===== config.mk =====
export PLATFORM = asap7
export DESIGN_NAME = vga_color_sched_flat
export DESIGN_NICKNAME = d
export VERILOG_FILES = /design/src/rtl/vga_pkg.sv /design/src/rtl/vga_color_sched_if.sv /design/src/rtl/vga_frame_edge.sv /design/src/rtl/vga_color_sched.sv /design/src/flat_wrapper.sv
export SDC_FILE = /design/constraint.sdc
export NUM_CORES = 1
export LEC_CHECK = 0
export BUFFER_PORTS_ARGS = -buffer_cell BUFx4_ASAP7_75t_R
export CORE_MARGIN = 1.5
export CORE_UTILIZATION = 45
export CORNER = BC
export DETAILED_ROUTE_END_ITERATION = 8
export GPL_ROUTABILITY_DRIVEN = 0
export PLACE_DENSITY = 0.72
export SLEW_MARGIN = 10
export SYNTH_ARGS = -nofsm -noshare
export SYNTH_HDL_FRONTEND = slang
export SYNTH_SLANG_ARGS = --single-unit

===== constraint.sdc =====
# times in ps, capacitances in fF
create_clock -name sysclk -period 180 [get_ports sysclk]
set_input_delay 54 -clock sysclk [delete_from_list [all_inputs] [get_ports sysclk]]
set_output_delay 54 -clock sysclk [all_outputs]
set_load 1 [all_outputs]

===== src/rtl/vga_pkg.sv =====
// vga_pkg: shared FSM encoding and widths for the VGA colour scheduler and its frame-synchronous helpers
package vga_pkg;
  localparam int COLOR_W = 3;
  localparam int FRAME_CNT_W = 10;
  typedef enum logic [1:0] {IDLE = 2'd0, PEND = 2'd1, COMMIT = 2'd2} state_t;
  typedef logic [COLOR_W-1:0] color_t;
  typedef logic [FRAME_CNT_W-1:0] fcnt_t;
endpackage


===== src/rtl/vga_color_sched_if.sv =====
// vga_color_sched_if: scheduler bus; in: vsync, disp_on, man_req, man_color, auto_en; out: color, commit, pending, frame_cnt
interface vga_color_sched_if;
  import vga_pkg::*;
  logic   vsync;
  logic   disp_on;
  logic   man_req;
  color_t man_color;
  logic   auto_en;
  color_t color;
  logic   commit;
  logic   pending;
  fcnt_t  frame_cnt;
  modport master (
    output vsync, disp_on, man_req, man_color, auto_en,
    input  color, commit, pending, frame_cnt
  );
  modport slave (
    input  vsync, disp_on, man_req, man_color, auto_en,
    output color, commit, pending, frame_cnt
  );
endinterface


===== src/rtl/vga_frame_edge.sv =====
// vga_frame_edge: one-cycle frame-boundary pulse fb on vsync falling edge; in: sysclk, reset (async, active-low), vsync; out: fb
module vga_frame_edge (
  input  logic sysclk,
  input  logic reset,
  input  logic vsync,
  output logic fb
);
  logic vs_q;
  always_ff @(posedge sysclk or negedge reset)
    if (!reset) vs_q <= 1'b1;
    else vs_q <= vsync;
  assign fb = vs_q & ~vsync;
endmodule


===== src/rtl/vga_color_sched.sv =====
// vga_color_sched: commits manual/auto colour changes on frame boundaries; in: sysclk, reset (async, active-low), bus.slave
module vga_color_sched
  import vga_pkg::*;
#(
  parameter int     AUTO_FRAMES = 60,
  parameter int     HOLD_FRAMES = 180,
  parameter color_t INIT_COLOR  = 3'b111
) (
  input logic              sysclk,
  input logic              reset,
  vga_color_sched_if.slave bus
);
  localparam fcnt_t AUTO_LAST = fcnt_t'(AUTO_FRAMES - 1);
  localparam fcnt_t HOLD_INIT = fcnt_t'(HOLD_FRAMES);
  state_t state, state_n;
  color_t cur_color, pend_color, color_q;
  fcnt_t  frame_cnt, hold_cnt;
  logic   fb, auto_due, tick, man_src, wait_q;
  vga_frame_edge u_edge (
    .sysclk (sysclk),
    .reset  (reset),
    .vsync  (bus.vsync),
    .fb     (fb)
  );
  assign auto_due = bus.auto_en && hold_cnt == '0 && frame_cnt >= AUTO_LAST;
  // man_req is always captured into pend_color; state decides when it is committed
  always_comb begin
    state_n = state;
    tick = 1'b0;
    case (state)
      IDLE: begin
        tick = fb & ~auto_due;
        state_n = (fb & auto_due) ? COMMIT : bus.man_req ? PEND : IDLE;
      end
      PEND: state_n = fb ? COMMIT : PEND;
      COMMIT: state_n = (wait_q | bus.man_req) ? PEND : IDLE;
      default: state_n = IDLE;
    endcase
  end
  always_ff @(posedge sysclk or negedge reset)
    if (!reset) state <= IDLE;
    else state <= state_n;
  // wait_q remembers a request that arrived alongside an auto step, so it is served after the commit
  always_ff @(posedge sysclk or negedge reset)
    if (!reset) begin
      cur_color  <= INIT_COLOR;
      pend_color <= '0;
      color_q    <= '0;
      frame_cnt  <= '0;
      hold_cnt   <= '0;
      man_src    <= 1'b0;
      wait_q     <= 1'b0;
    end else begin
      color_q <= bus.disp_on ? cur_color : '0;
      if (bus.man_req) pend_color <= bus.man_color;
      if (state != COMMIT && state_n == COMMIT) begin
        man_src <= state == PEND;
        wait_q  <= state == IDLE && bus.man_req;
      end
      if (state == COMMIT) begin
        cur_color <= man_src ? pend_color : cur_color + 1'b1;
        frame_cnt <= '0;
        if (man_src) hold_cnt <= HOLD_INIT;
      end else if (tick) begin
        frame_cnt <= (&frame_cnt) ? frame_cnt : frame_cnt + 1'b1;
        hold_cnt  <= (hold_cnt != '0) ? hold_cnt - 1'b1 : hold_cnt;
      end
    end
  assign bus.color     = color_q;
  assign bus.commit    = state == COMMIT;
  assign bus.pending   = state == PEND;
  assign bus.frame_cnt = frame_cnt;
endmodule


===== src/flat_wrapper.sv =====
// flat-port wrapper written by rule: the top's interface ports become plain ports
module vga_color_sched_flat import vga_pkg::*;
#(
  parameter int     AUTO_FRAMES = 60,
  parameter int     HOLD_FRAMES = 180,
  parameter color_t INIT_COLOR  = 3'b111
)
  (sysclk, reset, bus_vsync, bus_disp_on, bus_man_req, bus_man_color, bus_auto_en, bus_color, bus_commit, bus_pending, bus_frame_cnt);
  vga_color_sched_if bus_i ();
  input logic sysclk;
  input logic reset;
  input wire logic [$bits(bus_i.vsync)-1:0] bus_vsync;
  input wire logic [$bits(bus_i.disp_on)-1:0] bus_disp_on;
  input wire logic [$bits(bus_i.man_req)-1:0] bus_man_req;
  input wire logic [$bits(bus_i.man_color)-1:0] bus_man_color;
  input wire logic [$bits(bus_i.auto_en)-1:0] bus_auto_en;
  output wire logic [$bits(bus_i.color)-1:0] bus_color;
  output wire logic [$bits(bus_i.commit)-1:0] bus_commit;
  output wire logic [$bits(bus_i.pending)-1:0] bus_pending;
  output wire logic [$bits(bus_i.frame_cnt)-1:0] bus_frame_cnt;
  assign bus_i.vsync = bus_vsync;
  assign bus_i.disp_on = bus_disp_on;
  assign bus_i.man_req = bus_man_req;
  assign bus_i.man_color = bus_man_color;
  assign bus_i.auto_en = bus_auto_en;
  assign bus_color = bus_i.color;
  assign bus_commit = bus_i.commit;
  assign bus_pending = bus_i.pending;
  assign bus_frame_cnt = bus_i.frame_cnt;
  vga_color_sched #(.AUTO_FRAMES(AUTO_FRAMES), .HOLD_FRAMES(HOLD_FRAMES), .INIT_COLOR(INIT_COLOR)) u_core (.sysclk(sysclk), .reset(reset), .bus(bus_i));
endmodule

## Word level (Yosys, flattened, before mapping)

Cells that the tools add are included.

| storage, ports and cells | value |
|---|---|
| register bits | 34 |
| output and inout port bits | 15 |
| word-level logic and storage cells | 52 |

| cells by class | value |
|---|---|
| $add $sub $neg | 3 |
| magnitude comparators | 1 |
| eq/ne operators | 6 |
| muxes and demuxes | 15 |
| bitwise logic cells | 6 |
| reductions and logical operators | 12 |

Operators by type and width:

| kind | number |
|---|---|
| $mux 10 | 7 |
| $add 10x1->10 const B | 1 |
| $ge 10x6->1 const B | 1 |
| $logic_not 10->1 | 1 |
| $reduce_and 10->1 | 1 |
| $reduce_bool 10->1 | 1 |
| $sub 10x1->10 const B | 1 |
| $mux 3 | 2 |
| $pmux 2 s3 | 1 |
| $eq 2x2->1 const B | 2 |
| $logic_and 1x1->1 | 4 |
| $mux 2 | 2 |
| $ne 2x2->1 const B | 2 |
| $reduce_bool 2->1 | 2 |
| $add 3x1->3 const B | 1 |
| $and 1x1->1 | 3 |
| $mux 1 | 3 |
| $reduce_and 3->1 | 1 |
| $eq 2x1->1 const B | 1 |
| $logic_not 2->1 | 1 |
| $ne 2x1->1 const B | 1 |
| $not 1->1 | 2 |
| $reduce_and 2->1 | 1 |
| $or 1x1->1 | 1 |

## Logic depth before layout (Yosys ltp)

Gate-level depths: netlist of the first run.

| depth | value |
|---|---|
| word-level depth | 8 |
| mapped depth | 7 |

## By module

From an unflattened synthesis of the first run, not the netlist that was laid out.

| second synthesis, totals | value |
|---|---|
| cell total of the unflattened synthesis | 198 |
| area, all modules | 28.285 µm² |

Modules (own cells, without submodules):

| module | instances | cells each | area each (µm²) | sequential area each (µm²) |
|---|---|---|---|---|
| vga_color_sched | 1 | 195 | 27.717 | 12.510 |
| vga_frame_edge | 1 | 3 | 0.569 | 0.379 |

## Worst setup path before layout of the first run

Ideal clock, no wire load.

| timing | value |
|---|---|
| path kind | register -> register |
| from | register u_core.hold_cnt[0] |
| to | register u_core.hold_cnt[1] |
| arrival | 179.3 ps |
| data required time | 164.3 ps |
| path slack | -15.0 ps |
| cell stages (with the launch flop) | 7 |
| path buffers | 1 |
| clock period less this slack | 195.0 ps |
| cells stage by stage | DFFASRHQNx1 AND4x2 AOI211x1 AO221x2 BUFx6f OA21x2 OAI22x1 |

| on the way | value |
|---|---|
| word-level cells in the longest chain between the ends | 8 |
| elaborated cells between the ends (all ways) | 14 |
| classes of those cells | add/sub: 1; mux: 4; bitwise: 2; reduce/logical: 7 |

RTL lines:

| element | line | RTL |
|---|---|---|
| start: declaration | vga_color_sched.sv:17 | `fcnt_t frame_cnt, hold_cnt;` |
| start signal: assignment | vga_color_sched.sv:66 | `hold_cnt <= (hold_cnt != '0) ? hold_cnt - 1'b1 : hold_cnt;` |
| branches (longest 8 deep; another with $sub 10x1->10) | -- |  |

Parallel ways; which one is timed is not known. The select of a mux whose other input is x is not followed.
A chain may end at the register's enable or synchronous reset.

## Worst setup path after layout of the first run

| timing | value |
|---|---|
| from | register u_core.state[0] |
| to | output port bus_pending |

| on the way | value |
|---|---|
| word-level cells in the longest chain between the ends | 1 |

RTL lines:

| element | line | RTL |
|---|---|---|
| start: declaration | vga_color_sched.sv:15 | `state_t state, state_n;` |
| start signal: assignment | vga_color_sched.sv:42 | `else state <= state_n;` |
| $eq 2x1->1 | vga_color_sched.sv:71 | `assign bus.pending = state == PEND;` |
| end: declaration | flat_wrapper.sv:19 | `output wire logic [$bits(bus_i.pending)-1:0] bus_pending;` |

No other way between the ends.

==> results of run 1 <==
-- per-layer routing --
metal / share of wire [%] / up-vias / track usage (%) / routed length [µm]
M1: - / 896 / - / -
M2: 37 / 1327 / 13.13 / 219
M3: 51 / 139 / 12.37 / 303
M4: 9.7 / 21 / 2.161 / 58
M5: 2.8 / 0 / 1.991 / 17
M6: 0 / 0 / 0 / 0
M7: 0 / - / 0 / 0
-- worst paths after layout --
path / start / to / slack [ps]
max: u_core.state[0] / bus_pending / -19
min: reset / u_core.pend_color[1] / 22
max reg2reg: u_core.bus.frame_cnt[7] / u_core.bus.frame_cnt[3] / -12
min reg2reg: u_core.wait_q / u_core.wait_q / 38
max in group asynchronous: reset / u_core.cur_color[1] / 123
min in group sysclk: bus_vsync / u_core.u_edge.vs_q / 29
-- registers in the layout (all words and copies together) (netlist names) --
signal / cells
u_core.u_edge.vs_q: 1
u_core.hold_cnt: 10
u_core.wait_q: 1
u_core.bus.color: 3
u_core.bus.frame_cnt: 10
u_core.man_src: 1
u_core.state: 2
u_core.pend_color: 3
u_core.cur_color: 3
-- final cells by class --
class,count,area share [%]
inverter,33,4.230
tap,56,4.049
sequential,34,31.96
tie,34,3.688
clock buffer,7,1.916
timing repair buffer,81,20.03
multi-input combinational,124,33.91
clock inverter,1,0.2169
-- power by group --
part / total, µW / internal (µW) / switching (µW)
logic: 1020 / 582 / 437
registers: 494 / 409 / 85.3
clock network: 207 / 103 / 104
total: 1720 / 1090 / 626
-- worst register-to-register path, stage delays in order, from the launching register on --
cell and delay [ps]:
DFFASRHQNx1 56, AND4x1 26, OR2x2 15, AO21x2 22
BUFx3 17, AND5x1 28, AO221x1 16
-- through the flow --
step,power [µW],TNS (ps)
after global placement,1318,-171.6
after global routing,1774,-304.5
after CTS,1644,-177.5
after floorplan,1046,-157.6
after detailed placement,1326,-196.8
final,1720,-176.1
-- logic make-up (layout without fill, tap and decap cells) --
kind of cell    count (synthesis)  in the layout  synth area share (%)
buf+inv                        38            122                 7.270
flops                          34             34                 46.23
compound gates                 57             59                 24.32
other cells                     1             34                0.1569
simple gates                   65             65                 22.02
-- Yosys cell counts --
cell type,n,share of area (%)
OA21x2,11,4.0
NAND3x1,1,0.58
INVx3,1,0.26
AND4x1,3,1.1
OAI22x1,2,1.0
AO221x2,1,0.58
BUFx6f,2,1.0
AO32x1,1,0.42
TIEHIx1,1,0.16
AND5x1,3,1.3
NOR2x1,8,2.5
OR5x1,1,0.42
OR3x1,6,1.9
DFFASRHQNx1,34,46
AND4x2,2,0.84
AO221x1,9,4.7
AO21x1,12,3.8
OR2x2,3,0.94
NAND2x1,9,2.8
AND2x4,1,0.52
AND3x1,12,3.8
AOI21x1,5,2.1
INVx1,32,5.0
AOI221x1,1,0.73
AND3x2,2,0.73
AO22x1,1,0.47
OR4x1,2,0.73
OR3x2,3,1.1
BUFx2,2,0.52
OAI21x1,5,2.1
BUFx4f,1,0.42
OA211x2,6,2.5
AND2x2,9,2.8
AOI211x1,3,1.9
-- what timing repair did --
item | CTS | global route
setup buffers | 14 | 11
gates resized for setup | 36 | 12
hold buffers | 0 | 0
gates cloned | 2 | 0
setup endpoints to repair | 30 | 34
pin swaps | 20 | 10
-- cell usage in the layout, fill, tap and decap left out, types with 6 or more instances in the layout --
| master | count |
|---|---|
| NOR2x1 | 8 |
| AND3x1 | 11 |
| BUFx4 | 12 |
| DFFASRHQNx1 | 34 |
| INVx1 | 23 |
| AND2x2 | 8 |
| TIEHIx1 | 34 |
| OA21x2 | 11 |
| NAND2x1 | 7 |
| OA211x2 | 6 |
| AO221x1 | 9 |
| BUFx3 | 54 |
| OR3x1 | 6 |
| INVx3 | 8 |
| AO21x1 | 11 |
| AOI21x1 | 6 |
| BUFx6f | 13 |
==> metrics.txt, run 1 <==
status finished, violations left; failing checks negative setup slack; part of the cycle the worst path needs 110.8%; multi-input logic area 13.68 µm²; All-Layer GR Usage a little over 6%; Netlist cell types 34; WHS about 22 ps; Buf+Inv Stages, Crit Path 3; mapped cell area ~28 µm²; dpl hpwl approximately 400 µm; CTS buffer count 5; Port Buffer Count 23; H-Tree Depth 2; final worst setup slack -19.41 ps; DR vias/cell between 6 and 7; Post-Route WL between 500 and 600 µm; vias in the first global route ~2,100; Worst Path Required 126 ps; Worst path max stage delay about 53 ps; diode count 0; HP Class in2async; Remaining DRCs 0; Tightest Pin Transition 66.18 ps; Slew Limit Fails 0; Die Area 118.2 µm²; Crit path depth 4; Starting Density a little under half; CTS tree built; largest net degree at the start of global routing 35; core area 59.19 µm²; Die X 10.87 µm; CP top delay family flip-flops; vias about 2,400; final-layout fill cell count around 290; First-pass DRT Iterations 2; Placement Cell Area 35.75 µm²; gr ovfl total 0; Avg Cell Area, Syn 0.1430 µm²; Setup-failing EPs final 29; CP Launch Type flip-flop; crit-path cells INVx1 > BUFx3 > AND2x4 > BUFx6f; Non-Filler Instances 370; pre-CTS setup slack -12.92 ps; placed cell count roughly 340; share of cells above drive strength 1 45.54%; WL/cell 1.616 µm; maximum root-to-sink buffer count 2; clock-pin slew on the worst setup and hold paths 25 ps; Peak VDD IR 7.710 mV; Hold Vio Cnt, Final 0; maximum clock rate around 5000 MHz; Nets between 300 and 400; Clock Sinks 34; worst-case clock skew between 3 and 4 ps; design area about 40 µm²; Area Growth Syn to Fin 44.67%; CP Data Arrival Time between 100 and 150 ps; drt initial violations 67; # IOs 24; WS Path Type reg2out; Die H 10.87 µm; latest clock arrival within the worst-skew pair between 30 and 40 ps; fin crit period approximately 200 ps; antenna viol nets, final 0; CTS root buf BUFx2; first-pass GRT wire length 958 µm; critical-path maximum fanout 4; max-cap viol count 0; Synth Instances a little under 200; Rel. slew slack just under 80%; pwr/cell area approximately 43,000 nW/µm²; sequential cell area fraction in the yosys report a little under half; Yosys Warn Count 1; slowest CP cell DFFASRHQNx1; Synth Register Bits 34; Lkg Pwr ~0.025 µW; cells on worst reg2reg path 6; RSZ-0062 raised after global routing yes; Reg area 12.89 µm²; nature of the critical path endpoint output pin; Layout Utilization around two thirds; row count 28
(Power assumes the default switching activity.)
==> run 2, diff against run 1 <==
Settings changed: CORE_UTILIZATION 45 to 50, PLACE_DENSITY 0.72 to 0.78.
==> metrics.txt, run 2 (synthesis gave the netlist of run 1 again) <==
Rel. slew slack roughly 81%; largest net degree at the start of global routing 35; WL/cell 1.762 µm; crit-path cells BUFx6f > INVx4 > BUFx6f > AND2x4 > BUFx6f; Post-Route WL 652 µm; top flop regs u_core.bus.frame_cnt: 10 flops, u_core.hold_cnt: 10 flops; Clock Sinks 34; RSZ-0062 raised after global routing yes; CTS buffer count 5; CP Launch Type flip-flop; Buf+Inv Stages, Crit Path 4; core area roughly 54 µm²; # IOs 24; Peak VDD IR just over 8 mV; placed cell count 332; Lkg Pwr approximately 0.025 µW; first-pass GRT wire length roughly 1000 µm; Nets 324; Die X about 10 µm; CP Data Arrival Time approximately 140 ps; slowest CP cell DFFASRHQNx1; WS Path Type reg2out; most frequent cells in the layout 53 x BUFx3, 34 x DFFASRHQNx1, 34 x TIEHIx1, 22 x INVx1, 16 x BUFx6f; CTS root buf BUFx2; diode count 0; DR vias/cell 6.603; Crit path depth 5; status finished, violations left; First-pass DRT Iterations 4; All-Layer GR Usage under 10%; share of cells above drive strength 1 a little under half; Remaining DRCs 0; Layout Utilization between 70% and 80%; drt initial violations between 90 and 100; Port Buffer Count 23; maximum root-to-sink buffer count 2; Tightest Pin Transition 61.28 ps; Setup-failing EPs final 29; maximum clock rate between 5000 and 6000 MHz; Worst path max stage delay around 46 ps; final-layout fill cell count between 200 and 250; CP top delay family buffers and inverters; HP Class in2async; Reg area 12.89 µm²; Worst Path Required 126 ps; fin crit period 198.4 ps; clock-pin slew on the worst setup and hold paths between 20 and 30 ps; vias in the first global route 2,274; part of the cycle the worst path needs 110.2%; Area Growth Syn to Fin 44.82%; Starting Density approximately 50%; critical-path maximum fanout 4; CTS tree built; multi-input logic area roughly 14 µm²; wire length on M2 211 µm; worst-case clock skew ~3.8 ps; cells on worst reg2reg path 8; dpl hpwl approximately 400 µm; row count 27; gr ovfl total 0; Hold Vio Cnt, Final 0; Slew Limit Fails 0; most common cell after layout, fill and taps aside BUFx3; M3 wire len between 300 and 400 µm; H-Tree Depth 2; Hold Buf Count CTS 0; pwr/cell area approximately 42,000 nW/µm²; latest clock arrival within the worst-skew pair about 39 ps; most used cell along the critical path BUFx6f; final worst setup slack -18.44 ps; antenna viol nets, final 0; Die Area about 110 µm²; Worst R2R Setup Slack -16 ps; failing checks negative setup slack; vias between 2,000 and 2,500; nature of the critical path endpoint output pin; Die H around 10 µm; max-cap viol count 0; WL M4 about 81 µm; Non-Filler Instances 370
[run 2: changes by cell type in the layout (fill, tap and decap cells not counted), sizes merged]
cell / change
BUF: +2
[run 2: area by class of cell]
class	instances	area share [%]
Inverter	33	4.334
Sequential cell	34	31.92
Tap cell	54	3.900
Clock buffer	7	1.264
Timing Repair Buffer	83	20.84
Multi-Input combinational cell	124	33.87
Tie cell	34	3.684
Clock inverter	1	0.1806
[run 2: path summary, 6_finish.rpt]
kind                                 startpoint                   end
worst min register to register    u_core.wait_q         u_core.wait_q
worst max register to register  u_core.state[0]    u_core.hold_cnt[1]
max in group asynchronous                 reset   u_core.cur_color[0]
worst max-delay path            u_core.state[0]           bus_pending
worst min-delay path                      reset  u_core.pend_color[1]
min in group sysclk                   bus_vsync    u_core.u_edge.vs_q
[run 2: repair_timing]
| action | CTS | global route |
|---|---|---|
| gates resized for setup | 37 | 16 |
| pin swaps | 20 | 13 |
| setup buffers | 22 | 7 |
| gates cloned | 2 | 0 |
| endpoints found under the setup margin | 28 | 33 |
[run 2: metrics by stage]
| step | hold slack, ps | total power [µW] | setup slack [ps] | setup TNS (ps) | instance area [µm²] |
|---|---|---|---|---|---|
| after floorplan | 28.21 | 1046 | -14.89 | -157.6 | 29.39 |
| after global routing | 21.97 | 1748 | -22.76 | -355.8 | 40.37 |
| final | 23.17 | 1697 | -18.44 | -245.1 | 40.37 |
| after global placement | 37.79 | 1306 | -10.95 | -145.6 | 35.66 |
| after CTS | 24.82 | 1615 | -17.02 | -94.28 | 39.23 |
| after detailed placement | 38.42 | 1316 | -10.95 | -159.0 | 35.66 |
[run 2: power by group]
part	switching, µW	total [µW]	internal, µW
registers	80.6	489	409
clock network	98.2	153	54.5
logic	457	1060	598
total	636	1700	1060
[run 2: per-layer routing]
metal,vias to the layer above,track usage (%),part of all wire (%)
M7,-,0,0
M6,0,0,0
M5,0,1.662,2.6
M4,19,2.118,12
M3,200,15.09,52
M2,1324,15.24,32
M1,900,-,-
[run 2: worst reg2reg max path, stage by stage (launching register included)]
cell	delay [ps]
DFFASRHQNx1	46
BUFx6f	19
BUFx6f	14
BUFx6f	13
NAND2x2	11
AOI211x1	14
AO221x2	39
OA21x2	18
OAI22x1	10
==> run 3, diff against run 2 <==
Settings changed: CTS_BUF_LIST from default to BUFx4_ASAP7_75t_R BUFx8_ASAP7_75t_R, PLACE_DENSITY 0.78 to 0.83, RECOVER_POWER from default to 100.
==> metrics.txt, run 3 (synthesis gave the netlist of run 1 again) <==
status finished, violations left; failing checks negative setup slack; slowest CP cell DFFASRHQNx1; Worst R2R Setup Slack -18 ps; diode count 0; drt initial violations 56; Lkg Pwr 0.02575 µW; maximum root-to-sink buffer count 2; # IOs 24; nature of the critical path endpoint output pin; power share of the clock group between 10% and 20%; antenna viol nets, final 0; vias between 2,000 and 3,000; Remaining DRCs 0; most common cell after layout, fill and taps aside BUFx3; final worst setup slack -18.82 ps; clock-pin slew on the worst setup and hold paths 17 ps; Starting Density about 51%; critical-path maximum fanout 3; share of cells above drive strength 1 46.37%; final-layout fill cell count 210; Die H 10.47 µm; top flop regs u_core.bus.frame_cnt: 10 flops, u_core.hold_cnt: 10 flops; Slew Limit Fails 0; fin crit period about 200 ps; gr ovfl total 0; vias in the first global route ~2,300; Die X 10.47 µm; most used cell along the critical path BUFx6f; WL/cell approximately 2.0 µm; Worst path max stage delay around 53 ps; CTS root buf BUFx4; Post-Route WL around 740 µm; WS Path Type reg2out; CTS buffer count 5; First-pass DRT Iterations 4; Area Growth Syn to Fin 46.18%; pre-CTS setup slack -11.50 ps; pwr/cell area approximately 43,000 nW/µm²; row count 27; crit path to bus_commit; placed cell count 330; Die Area 109.5 µm²; Non-Filler Instances approximately 370; Rel. slew slack between 60% and 70%; Reg area roughly 13 µm²; CP Launch Type flip-flop; max-cap viol count 0; sw frac a little under two fifths; worst-case clock skew between 2 and 3 ps; Switch Pwr ~660 µW; Comb pwr share 60.3%; cells on worst reg2reg path 8; most frequent cells in the layout 55 x BUFx3, 34 x DFFASRHQNx1, 34 x TIEHIx1, 22 x INVx1, 16 x BUFx4; core area roughly 54 µm²; H-Tree Depth 2; Layout Utilization about 75%; Tightest Pin Transition about 120 ps; Nets 325; Setup-failing EPs final 31; Clock Sinks 34; reg2reg end u_core.hold_cnt[8]; RSZ-0062 raised after global routing yes; Worst Path Required approximately 130 ps; multi-input logic area roughly 14 µm²; Reg power frac between 20 and 30%; dpl hpwl 408.4 µm; crit-path cells BUFx6f > NAND2x2 > INVx3 > BUFx6f; P_int between 1000 and 1500 µW; Peak VDD IR around 8.5 mV; part of the cycle the worst path needs 110.5%; first-pass GRT wire length roughly 1100 µm; reg-to-reg startpoint u_core.state[0]; All-Layer GR Usage under 10%; Worst Setup SP u_core.state[0]; CP Data Arrival Time between 100 and 150 ps; latest clock arrival within the worst-skew pair 42 ps; DR vias/cell 6.830; Hold Buf Count CTS 0; HP Class in2reg; Port Buffer Count 23; maximum clock rate 5030 MHz; largest net degree at the start of global routing 35; Hold Vio Cnt, Final 0; CTS tree built
## run 3: final cells by class
type / instances / share of cell area [%]
timing repair buffer: 84 / 21.04
tap: 54 / 3.864
clock buffer: 6 / 1.682
multi-input combinational: 124 / 33.56
inverter: 33 / 4.222
clock inverter: 2 / 0.3578
sequential: 34 / 31.63
tie: 34 / 3.649
## run 3: timing repair
item | in CTS | in global routing
gates cloned | 2 | 0
setup buffers | 22 | 11
setup endpoints to repair | 30 | 35
resized for setup | 44 | 11
pin swaps | 12 | 16
## run 3: power by group through the flow
stage / clock (µW) / sequential, µW / combinational, µW
6_report: 204 / 496 / 1060
5_1_grt: 212 / 501 / 1100
4_1_cts: 200 / 488 / 1010
3_5_place_dp: 0 / 496 / 824
3_3_place_gp: 0 / 496 / 813
2_1_floorplan: 0 / 512 / 534
## run 3: metal layers
metal / global-route usage [%] / wire length (µm) / up-vias
M3: 17.05 / 399 / 230
M4: 2.227 / 91 / 32
M6: 0 / 0 / 0
M2: 16.03 / 229 / 1370
M1: - / - / 902
M5: 1.964 / 23 / 0
M7: 0 / 0 / -
## run 3: stage by stage
stage / hold WS (ps) / instance area [µm²] / setup TNS [ps] / total power, µW
floorplan: 28.21 / 29.39 / -157.6 / 1046
detailed placement: 37.73 / 35.49 / -172.7 / 1320
global placement: 37.25 / 35.49 / -141.4 / 1309
CTS: 16.13 / 39.75 / -111.5 / 1694
global route: 14.45 / 40.75 / -386.2 / 1811
finish: 16.26 / 40.75 / -270.9 / 1764
## run 3: worst max-delay path: cells and delay by family (launching register included)
family | cells | cell delay, ps
DFF | 1 | 53
and+or+nand+nor | 1 | 10
buffers and inverters | 3 | 39
## run 3: worst min-delay path by stage
stage                        startpoint             endpoint  slack [ps]  cells after the start
after floorplan                   reset  u_core.cur_color[0]          28                      0
after global placement    u_core.wait_q        u_core.wait_q          37                      1
after detailed placement  u_core.wait_q        u_core.wait_q          38                      1
after CTS                     bus_vsync   u_core.u_edge.vs_q          16                      1
after global routing          bus_vsync   u_core.u_edge.vs_q          14                      1
final                         bus_vsync   u_core.u_edge.vs_q          16                      1
